<file path="src/rtl/memory_writeback.sv">
// memory_writeback: final pipeline stage committing register writes and performing stores via a three-phase bus handshake.
// Ports:
//   clk, reset (async, active-low)
//   upstream slot: opcodeValidIn, canWritebackIn, opcodeIn, currentRipIn, instructionLengthIn,
//     destReg*In, destRegSpecial*In, isMemoryAccessDestIn, memoryAddressDestIn, storeDataIn; wbStallOut back
//   register file: regWrite{En,Addr,Data}Out, regWriteSpecial{En,Addr,Data}Out
//   retire: retireValidOut, nextRipOut
//   data-cache bus: reqcycOut/reqackIn/reqOut/reqtagOut, respcycIn/respackOut
module memory_writeback #(
    parameter int TAG_W = 10
) (
    input  logic             clk,
    input  logic             reset,
    input  logic             opcodeValidIn,
    input  logic             canWritebackIn,
    input  logic [7:0]       opcodeIn,
    input  logic [63:0]      currentRipIn,
    input  logic [31:0]      instructionLengthIn,
    input  logic [3:0]       destRegIn,
    input  logic             destRegValidIn,
    input  logic [63:0]      destRegValueIn,
    input  logic [3:0]       destRegSpecialIn,
    input  logic             destRegSpecialValidIn,
    input  logic [63:0]      destRegSpecialValueIn,
    input  logic             isMemoryAccessDestIn,
    input  logic [63:0]      memoryAddressDestIn,
    input  logic [63:0]      storeDataIn,
    output logic             wbStallOut,
    output logic             regWriteEnOut,
    output logic [3:0]       regWriteAddrOut,
    output logic [63:0]      regWriteDataOut,
    output logic             regWriteSpecialEnOut,
    output logic [3:0]       regWriteSpecialAddrOut,
    output logic [63:0]      regWriteSpecialDataOut,
    output logic             retireValidOut,
    output logic [63:0]      nextRipOut,
    output logic             reqcycOut,
    input  logic             reqackIn,
    output logic [63:0]      reqOut,
    output logic [TAG_W-1:0] reqtagOut,
    input  logic             respcycIn,
    output logic             respackOut
);
    typedef enum logic [1:0] {IDLE, ADDR, DATA, RESP} state_t;
    typedef struct packed {
        logic [3:0]  dst;
        logic        dst_v;
        logic [63:0] dst_val;
        logic [3:0]  sp;
        logic        sp_v;
        logic [63:0] sp_val;
        logic [63:0] next_rip;
        logic [63:0] sdata;
    } commit_t;
    state_t state_q, state_d;
    commit_t cap_q, cap_d, in_c, src;
    logic accept, store_acc, resp_done, commit;
    logic gen_en_q, gen_en_d, sp_en_q, sp_en_d, retire_q, retire_d;
    logic reqcyc_q, reqcyc_d, respack_q, respack_d;
    logic [3:0] gen_addr_q, gen_addr_d, sp_addr_q, sp_addr_d;
    logic [63:0] gen_data_q, gen_data_d, sp_data_q, sp_data_d;
    logic [63:0] next_rip_q, next_rip_d, req_q, req_d;
    logic [TAG_W-1:0] tag_q, tag_d;
    always_comb begin
        in_c = '{dst: destRegIn, dst_v: destRegValidIn, dst_val: destRegValueIn,
                 sp: destRegSpecialIn, sp_v: destRegSpecialValidIn, sp_val: destRegSpecialValueIn,
                 next_rip: currentRipIn + {32'd0, instructionLengthIn}, sdata: storeDataIn};
        accept = state_q == IDLE && opcodeValidIn && canWritebackIn;
        store_acc = accept && isMemoryAccessDestIn;
        resp_done = state_q == RESP && respcycIn;
        wbStallOut = store_acc || state_q == ADDR || state_q == DATA || (state_q == RESP && !respcycIn);
        // Non-stores commit straight from the inputs; stores commit from the captured copy.
        src = state_q == IDLE ? in_c : cap_q;
        commit = (accept && !isMemoryAccessDestIn) || resp_done;
        state_d = store_acc ? ADDR :
                  state_q == ADDR && reqackIn ? DATA :
                  state_q == DATA && reqackIn ? RESP :
                  resp_done ? IDLE : state_q;
        cap_d = accept ? in_c : cap_q;
        reqcyc_d = store_acc ? 1'b1 : state_q == DATA && reqackIn ? 1'b0 : reqcyc_q;
        req_d = store_acc ? memoryAddressDestIn : state_q == ADDR && reqackIn ? cap_q.sdata : req_q;
        tag_d = store_acc ? TAG_W'({2'b11, opcodeIn}) : tag_q;
        respack_d = resp_done;
        // Same-index dual write: the special port wins.
        gen_en_d = commit && src.dst_v && !(src.sp_v && src.sp == src.dst);
        gen_addr_d = commit ? src.dst : gen_addr_q;
        gen_data_d = commit ? src.dst_val : gen_data_q;
        sp_en_d = commit && src.sp_v;
        sp_addr_d = commit ? src.sp : sp_addr_q;
        sp_data_d = commit ? src.sp_val : sp_data_q;
        retire_d = commit;
        next_rip_d = commit ? src.next_rip : next_rip_q;
    end
    always_ff @(posedge clk or negedge reset) begin
        if (!reset) begin
            state_q <= IDLE;
            cap_q <= '0;
            reqcyc_q <= 1'b0;
            req_q <= '0;
            tag_q <= '0;
            respack_q <= 1'b0;
            gen_en_q <= 1'b0;
            gen_addr_q <= '0;
            gen_data_q <= '0;
            sp_en_q <= 1'b0;
            sp_addr_q <= '0;
            sp_data_q <= '0;
            retire_q <= 1'b0;
            next_rip_q <= '0;
        end else begin
            state_q <= state_d;
            cap_q <= cap_d;
            reqcyc_q <= reqcyc_d;
            req_q <= req_d;
            tag_q <= tag_d;
            respack_q <= respack_d;
            gen_en_q <= gen_en_d;
            gen_addr_q <= gen_addr_d;
            gen_data_q <= gen_data_d;
            sp_en_q <= sp_en_d;
            sp_addr_q <= sp_addr_d;
            sp_data_q <= sp_data_d;
            retire_q <= retire_d;
            next_rip_q <= next_rip_d;
        end
    end
    assign regWriteEnOut = gen_en_q;
    assign regWriteAddrOut = gen_addr_q;
    assign regWriteDataOut = gen_data_q;
    assign regWriteSpecialEnOut = sp_en_q;
    assign regWriteSpecialAddrOut = sp_addr_q;
    assign regWriteSpecialDataOut = sp_data_q;
    assign retireValidOut = retire_q;
    assign nextRipOut = next_rip_q;
    assign reqcycOut = reqcyc_q;
    assign reqOut = req_q;
    assign reqtagOut = tag_q;
    assign respackOut = respack_q;
endmodule

</file>
<file path="config.mk">
export PLATFORM = ihp-sg13g2
export DESIGN_NAME = memory_writeback
export DESIGN_NICKNAME = d
export VERILOG_FILES = /design/src/rtl/memory_writeback.sv
export SDC_FILE = /design/constraint.sdc
export NUM_CORES = 1
export LEC_CHECK = 0
export BUFFER_PORTS_ARGS = -buffer_cell sg13g2_buf_2
export CAP_MARGIN = 20
export CORE_AREA = 17 17 314 317
export CTS_CLUSTER_DIAMETER = 60
export DETAILED_ROUTE_END_ITERATION = 8
export DIE_AREA = 0 0 331 334
export HOLD_SLACK_MARGIN = 0.06
export MAX_ROUTING_LAYER = Metal4
export PLACE_DENSITY = 0.82
export SYNTH_ARGS = -nofsm -noshare
export SYNTH_HDL_FRONTEND = slang
export SYNTH_SLANG_ARGS = --single-unit
</file>
<file path="constraint.sdc">
create_clock -name clk -period 2.5 [get_ports clk]
set_input_delay 0.375 -clock clk [delete_from_list [all_inputs] [get_ports clk]]
set_output_delay 0.375 -clock clk [all_outputs]
set_load 0.005 [all_outputs]
</file>
==> results.toml, run 1 <==
[outcome]
status = "finished, violations left"
violations = "max-fanout violations"

[logic_synthesis]
yosys_register_bits = 546
yosys_warnings = 1
synth_cell_types = 34
synth_cells = 2667
seq_area_frac_synth_pct = 55.70
syn-cell-area_sq_mm = 0.04803
ys.flop_type = "dfrbpq_1"
avgSynthCellArea_sq_um = 18.01
syn_nets = 3044

[placed_design]
place_congestion = 0.7731
post-place-cells = 3417
dp_hpwl_um = 97340
place_area_sq_mm = 0.05453
io_buffers = 656

[floorplanning]
initial_utilization_pct = 54.91
fp.dieH_um = 334
die_area_sq_mm = 0.1106
die_x_um = 331
boundaryPins = 657
rows = 78
core_area_sq_mm = 0.08746
num_tap_cells = 0

[sta]
fin_crit_ps = 2165
worstMarginPinSlew_ps = 470.5
final-setup-viol-count = 0
rsz0062_at_grt = "no"
tns_ps = 0
clock_skew_ps = 16.50
hold_viol = 0
timing.fmax_ghz = 0.4618
fanout_violations = 1
max_slew_margin_pct = 81.24
finalCritPeriodShare_pct = 86.61
maxSlewViolCount = 0

[route]
vias = 23693
drtPass1Iterations = 5
ant_nets = 0
drc = 0
wl_um = 123600
drt_iter0_drc = 2014
vias_per_cell = 6.716
wire_per_inst_um = 35.04

[clocking]
clock_latency_ps = 340
cts_buffer_depth = 3
cts_buffers = 89
cts_tree = "built"
hold_buffers = 0
cts_resized = 0
cts-htree-levels = 4
post-cts-setup-buffers = 0
cts.clk_slew.worst_paths_ps = 20
clock_sinks = 546
root_buffer = "buf_16"

[global_routing]
grt_max_degree = 17
busiest_layer = "Metal2"
antenna_found_initial = 0
use_metal4_pct = 1.172
first_global_vias = 23504
grt_first_pass_wirelength_um = 181200
grt_use_metal2_pct = 35.72
grt-ovfl-total = 0
grt_usage_pct = 19.26
globalRoutemetal3Util_pct = 20.58

[critical_path]
crit_path_end_kind = "flop"
timing.critical_path.from = "state_q[1]"
ff2ff_path_depth = 8
cp-start-kind = "flop"
worstPathMaxFanout = 8
rrSetupSlack_ps = 330
r2r_start = "state_q[1]"
worstSetupPathType = "flop to flop"
reg2reg_to = "cap_q[201]"
worst-endpoint-arrival_ps = 2380
cp.required_ps = 2710
crit_end = "cap_q[201]"

[power_and_ir_drop]
comb_power_share_pct = 23.6
p_clk_share_pct = 23.7
seqPwrFrac_pct = 52.7
peakVddDrop_mv = 9.852
p_sw_share_pct = 24.71
p_leak_uw = 2.276
power_density_mw_per_mm2 = 610.3
power.internal_uw = 27150
p_sw_uw = 8911

[finish]
n_antenna_cell = 0
finalNonFillerCells = 3528
final_layout_size_suffix_gt1_share_pct = 22.62
final_nets = 3885
final_cell_area_sq_mm = 0.05910
area_growth_pct = 23.05

[min_path]
hold_depth = 3
min_from = "memoryAddressDestIn[55]"
hold_path.class = "input port to flop"

[job]
maxCapViolCount = 0
[per-layer routing]
layer	share of wire [%]	wire length, um	vias up
Metal1	-	-	11233
Metal2	52	63720	11446
Metal3	42	51320	1014
Metal4	6.9	8578	0
Metal5	0	0	-
[metrics by stage]
step / total power (uW) / setup slack, ps / utilization [%] / hold WS, ps
after floorplan: 23230 / 333.7 / - / 261.6
after global placement: 26890 / 92.60 / 62.35 / 269.5
after global routing: 37460 / 108.6 / 67.57 / 81.00
after detailed placement: 27290 / 45.16 / 62.35 / 275.1
final: 36060 / 334.7 / 67.57 / 196.3
after CTS: 36000 / 265.6 / 67.57 / 156.6
[synth_stat cells, types with 24 or more instances]
| cell type | n | share of area (%) |
|---|---|---|
| xnor2_1 | 76 | 2.3 |
| mux2_1 | 229 | 8.7 |
| nor3_1 | 37 | 0.70 |
| nor2_1 | 75 | 1.1 |
| xor2_1 | 24 | 0.73 |
| nor2b_1 | 54 | 1.0 |
| a21oi_1 | 275 | 5.2 |
| o21ai_1 | 318 | 6.0 |
| dfrbpq_1 | 546 | 56 |
| and2_1 | 163 | 3.1 |
| inv_1 | 46 | 0.52 |
| a221oi_1 | 24 | 0.73 |
| nand3_1 | 50 | 0.94 |
| nand2_1 | 349 | 5.3 |
| buf_1 | 207 | 3.1 |
[layout by cell type, fill, tap and decap left out, types with 75 or more instances in the layout]
cell and count:
nor2_1 75, mux2_1 229, dfrbpq_1 546, buf_2 670
a21oi_1 275, o21ai_1 318, buf_16 97, xnor2_1 76
buf_1 324, nand2_1 349, and2_1 163
[sequential cells by signal, summed over array words and instances (netlist names), 4 cells and up]
| name | count |
|---|---|
| nextRipOut | 64 |
| regWriteSpecialDataOut | 64 |
| regWriteSpecialAddrOut | 4 |
| regWriteAddrOut | 4 |
| reqtagOut | 9 |
| cap_q | 266 |
| reqOut | 64 |
| regWriteDataOut | 64 |
[how the worst min path moves through the flow]
stage | to | slack (ps)
final | reqOut[55] | 200
after CTS | reqOut[55] | 160
after floorplan | cap_q[100] | 260
after detailed placement | cap_q[95] | 280
after global placement | cap_q[100] | 270
after global routing | reqOut[55] | 80
[worst max-delay path, stage by stage, from the launching register on]
cell and delay, ps:
dfrbpq_1 220, nor2_1 190, nand3_1 360, buf_1 250, buf_1 240, buf_1 210, buf_1 190, buf_1 200
mux2_1 180
[power by group through the flow]
stage | clock [uW] | combinational (uW) | sequential, uW
global placement | 0 | 8000 | 18900
detailed placement | 0 | 8280 | 19000
global route | 8870 | 9310 | 19300
CTS | 8540 | 8470 | 19000
floorplan | 0 | 4750 | 18500
finish | 8540 | 8510 | 19000
[cells by family after synthesis]
logic type	after synthesis	share of synthesized area, %
AOI/OAI and AO/OA	658	12.93
xor gates and xnor gates	100	3.022
buffers and inverters	295	4.700
DFF	546	55.70
muxes	229	8.652
and+or+nand+nor	839	15.00
[final cells by class]
class                   count  area (sq um)
multi-input cells        1826         19020
flip-flops and latches    546         26750
inverters                  47         257.6
repair buffers            998          8506
clock buffers             101          4494
fillers                  3810         28370
clock inverters            10         68.95
(Power assumes the default switching activity.)
==> run 2, diff against run 1 <==
Settings changed: RECOVER_POWER set to 50.
==> run 2 against run 1 <==
Clock power is essentially flat. Clock skew barely moved. Setup slack about the same. Power fell by 1.0%. Sequential share of layout area rose by 0.37 points. Core utilization down 0.55 points. Hold slack hardly changed. The flow still finishes with violations (max-fanout violations). Sequential cell count stayed put.
==> results.toml, run 2 (synthesis results as in run 1) <==
[global_routing]
grt_max_degree = 17
grt_usage_pct = 19.26
first_global_vias = 23504
grt-ovfl-total = 0
antenna_found_initial = 0
grt_first_pass_wirelength_um = 181200

[clocking]
cts_buffers = 89
post-cts-setup-buffers = 0
cts-htree-levels = 4
cts.clk_slew.worst_paths_ps = 20
clock_latency_ps = 340
cts_tree = "built"
clock_sinks = 546
cts_resized = 0
hold_buffers = 0
cts_buffer_depth = 3
root_buffer = "buf_16"

[critical_path]
cp.required_ps = 2710
cp-start-kind = "flop"
worstSetupPathType = "flop to flop"
ff2ff_path_depth = 8
worst-endpoint-arrival_ps = 2380
worstPathMaxFanout = 8
crit_path_end_kind = "flop"

[route]
vias_per_cell = 6.722
ant_nets = 0
vias = 23714
wl_um = 123200
drtPass1Iterations = 5
wl_metal4_um = 7951
drc = 0
drt_iter0_drc = 1939
metal2_length_um = 64140
wire_per_inst_um = 34.92
routed.top_layer = "Metal4"
metal3_length_um = 51110

[finish]
largest_register = "cap_q"
final_cell_mix = "buf_1, dfrbpq_1, buf_2"
final_util_pct = 67.02
final_nets = 3885
final_layout_size_suffix_gt1_share_pct = 15.48
area_growth_pct = 22.06
final_common_cell = "buf_1"
n_antenna_cell = 0
largest_reg_flops = 266

[floorplanning]
num_tap_cells = 0
core_area_sq_mm = 0.08746
boundaryPins = 657
die_x_um = 331
rows = 78
die_area_sq_mm = 0.1106
initial_utilization_pct = 54.91
fp.dieH_um = 334

[outcome]
violations = "max-fanout violations"
status = "finished, violations left"

[sta]
worstMarginPinSlew_ps = 455.6
fin_crit_ps = 2166
fin_hold_ws_ps = 196.1
final-setup-viol-count = 0
maxSlewViolCount = 0
timing.fmax_ghz = 0.4617
tns_ps = 0
rsz0062_at_grt = "no"
fin_ws_ps = 334.2
fanout_violations = 1
finalCritPeriodShare_pct = 86.63
clock_skew_ps = 16.79
hold_viol = 0
max_slew_margin_pct = 81.83

[min_path]
hold_path.class = "input port to flop"
hold_depth = 3

[power_and_ir_drop]
p_leak_uw = 2.265
power_density_mw_per_mm2 = 609.1
p_total_uw = 35700
peakVddDrop_mv = 9.866

[placed_design]
dp_hpwl_um = 97340
place_congestion = 0.7731
io_buffers = 656
dp_slack_ps = 45.16

[job]
maxCapViolCount = 0
==> run 2: final timing paths <==
check,from,endpoint,slack (ps)
max in group asynchronous,reset,regWriteSpecialDataOut[22],940
hold / removal,memoryAddressDestIn[55],reqOut[55],200
min in group asynchronous,reset,regWriteDataOut[39],610
hold reg to reg,regWriteSpecialDataOut[12],regWriteSpecialDataOut[12],280
setup reg to reg,state_q[1],cap_q[201],330
setup / recovery,state_q[1],cap_q[201],330
==> run 2: worst max-delay path: stages (launching register included) <==
cell	delay [ps]
dfrbpq_1	220
nor2_1	190
nand3_1	370
buf_1	250
buf_1	230
buf_1	210
buf_1	190
buf_1	200
mux2_1	180
==> run 2: area by class of cell <==
cell class / count / area, sq um
fillers: 3980 / 28840
flip-flops and latches: 546 / 26750
clock inverters: 10 / 68.95
repair buffers: 998 / 8029
clock buffers: 101 / 4494
inverters: 47 / 257.6
multi-input cells: 1826 / 19020
==> run 2: per-layer routing <==
| metal | track usage, % | vias up |
|---|---|---|
| Metal1 | - | 11231 |
| Metal4 | 1.172 | 0 |
| Metal5 | - | - |
| Metal3 | 20.58 | 980 |
| Metal2 | 35.72 | 11503 |
==> run 2: through the flow <==
stage	std cells	area (sq um)
5_1_grt	3528	58620
3_5_place_dp	3417	54530
4_1_cts	3528	59100
2_1_floorplan	2667	48030
6_report	3528	58620
3_3_place_gp	3417	54530
==> run 2: power by group <==
part / internal [uW] / switching [uW] / total [uW]
Clock: 5760 / 2770 / 8530
Sequential: 17400 / 1570 / 19000
Combinational: 3650 / 4530 / 8180
Total: 26800 / 8870 / 35700
==> run 3, diff against run 2 <==
--- a/constraint.sdc
+++ b/constraint.sdc
@@ -3,2 +3,2 @@
 set_output_delay 0.375 -clock clk [all_outputs]
-set_load 0.005 [all_outputs]
+set_load 0.05 [all_outputs]
==> run 3 against run 2 <==
The flow still finishes with violations (max-fanout violations). Combinational power is 37% higher. Register-to-register slack better by 80 ps. Count of clock-buffer cells in the layout is 1 lower. Critical path type is now flop to output pin. Highest routed layer unchanged.
==> results.toml, run 3 (synthesis results as in run 1) <==
[route]
metal3_length_um = 50580
vias_per_cell = 6.694
metal2_length_um = 64020
drt_iter0_drc = 1816
vias = 23649
ant_nets = 0
drtPass1Iterations = 8
routed.top_layer = "Metal4"
wire_per_inst_um = 34.59
drc = 0
wl_metal4_um = 7595
wl_um = 122200

[finish]
final_common_cell = "buf_1"
final_cell_mix = "buf_1, dfrbpq_1, buf_2"
largest_reg_flops = 266
final_util_pct = 67.15
area_growth_pct = 22.29
final_nets = 3893
final_layout_size_suffix_gt1_share_pct = 15.62
n_antenna_cell = 0
largest_register = "cap_q"

[global_routing]
antenna_found_initial = 0
grt_usage_pct = 18.98
grt_first_pass_wirelength_um = 179700
grt-ovfl-total = 0
first_global_vias = 23394
grt_max_degree = 17

[clocking]
cts_buffer_depth = 3
cts.clk_slew.worst_paths_ps = 20
root_buffer = "buf_16"
cts_buffers = 88
cts_resized = 0
post-cts-setup-buffers = 0
cts-htree-levels = 4
clock_sinks = 546
clock_latency_ps = 330
cts_tree = "built"
hold_buffers = 0

[critical_path]
crit_path_end_kind = "output pin"
worstPathMaxFanout = 8
worstSetupPathType = "flop to output pin"
cp.required_ps = 2120
cp-start-kind = "flop"
worst-endpoint-arrival_ps = 1830

[power_and_ir_drop]
p_sw_uw = 11780
power_density_mw_per_mm2 = 658.0
p_leak_uw = 2.260
peakVddDrop_mv = 9.926
seqPwrFrac_pct = 49.1
p_clk_share_pct = 21.8
comb_power_share_pct = 29.0
p_sw_share_pct = 30.48
power.internal_uw = 26860

[outcome]
violations = "max-fanout violations"
status = "finished, violations left"

[floorplanning]
fp.dieH_um = 334
die_area_sq_mm = 0.1106
rows = 78
core_area_sq_mm = 0.08746
boundaryPins = 657
num_tap_cells = 0
die_x_um = 331
initial_utilization_pct = 54.91

[placed_design]
io_buffers = 656
dp_slack_ps = 39.36
dp_hpwl_um = 97740
place_congestion = 0.7733

[sta]
fanout_violations = 1
fin_crit_ps = 2206
rsz0062_at_grt = "no"
fin_ws_ps = 294.2
hold_viol = 0
worstMarginPinSlew_ps = 500.8
tns_ps = 0
max_slew_margin_pct = 80.03
timing.fmax_ghz = 0.4533
finalCritPeriodShare_pct = 88.23
final-setup-viol-count = 0
clock_skew_ps = 8.565
maxSlewViolCount = 0

[min_path]
hold_path.class = "input port to flop"

[job]
maxCapViolCount = 0
-- run 3: changes by cell type in the layout (fill, tap and decap cells not counted), sizes merged --
cell | previous run | this run
inv | 57 | 54
buf | 1099 | 1107
-- run 3: critical path, stage by stage, from the launching register on --
cell and delay (ps):
dfrbpq_1 220, nor2_1 410, and3_1 370, nand2_1 230, o21ai_1 80, buf_2 190
-- run 3: power groups by stage --
stage	Sequential, uW	Combinational (uW)	Clock [uW]
6_report	19000	11200	8440
5_1_grt	19200	12000	8750
4_1_cts	19000	11600	8440
3_5_place_dp	19000	11400	0
3_3_place_gp	18900	11100	0
2_1_floorplan	21500	4780	0
-- run 3: layer usage --
layer	GRT usage, %	up-vias
Metal4	0.7185	0
Metal1	-	11273
Metal5	-	-
Metal3	20.20	1037
Metal2	35.73	11339
-- run 3: path summary, 6_finish.rpt --
kind / start / endpoint / slack (ps) / cells after the start
max: state_q[1] / wbStallOut / 290 / 5
min reg2reg: regWriteSpecialDataOut[4] / regWriteSpecialDataOut[4] / 280 / 2
min in group asynchronous: reset / nextRipOut[42] / 620 / 2
min: memoryAddressDestIn[55] / reqOut[55] / 210 / 3
max reg2reg: state_q[1] / reqOut[17] / 410 / 8
max in group asynchronous: reset / regWriteSpecialDataOut[11] / 910 / 5
-- run 3: stage by stage --
step	hold slack, ps	instances	power (uW)	area (sq um)
after floorplan	261.6	2667	26260	48030
after global placement	270.2	3426	30010	54710
after detailed placement	274.7	3426	30440	54710
after CTS	159.2	3533	39000	59230
after global routing	156.7	3533	40020	58730
final	207.0	3533	38640	58730
-- run 3: final cells by class --
cell class              instances  area (sq um)
multi-input cells            1826         19020
inverters                      47         257.6
fillers                      3996         28730
clock buffers                 100          4471
clock inverters                 7         48.99
repair buffers               1007          8185
flip-flops and latches        546         26750
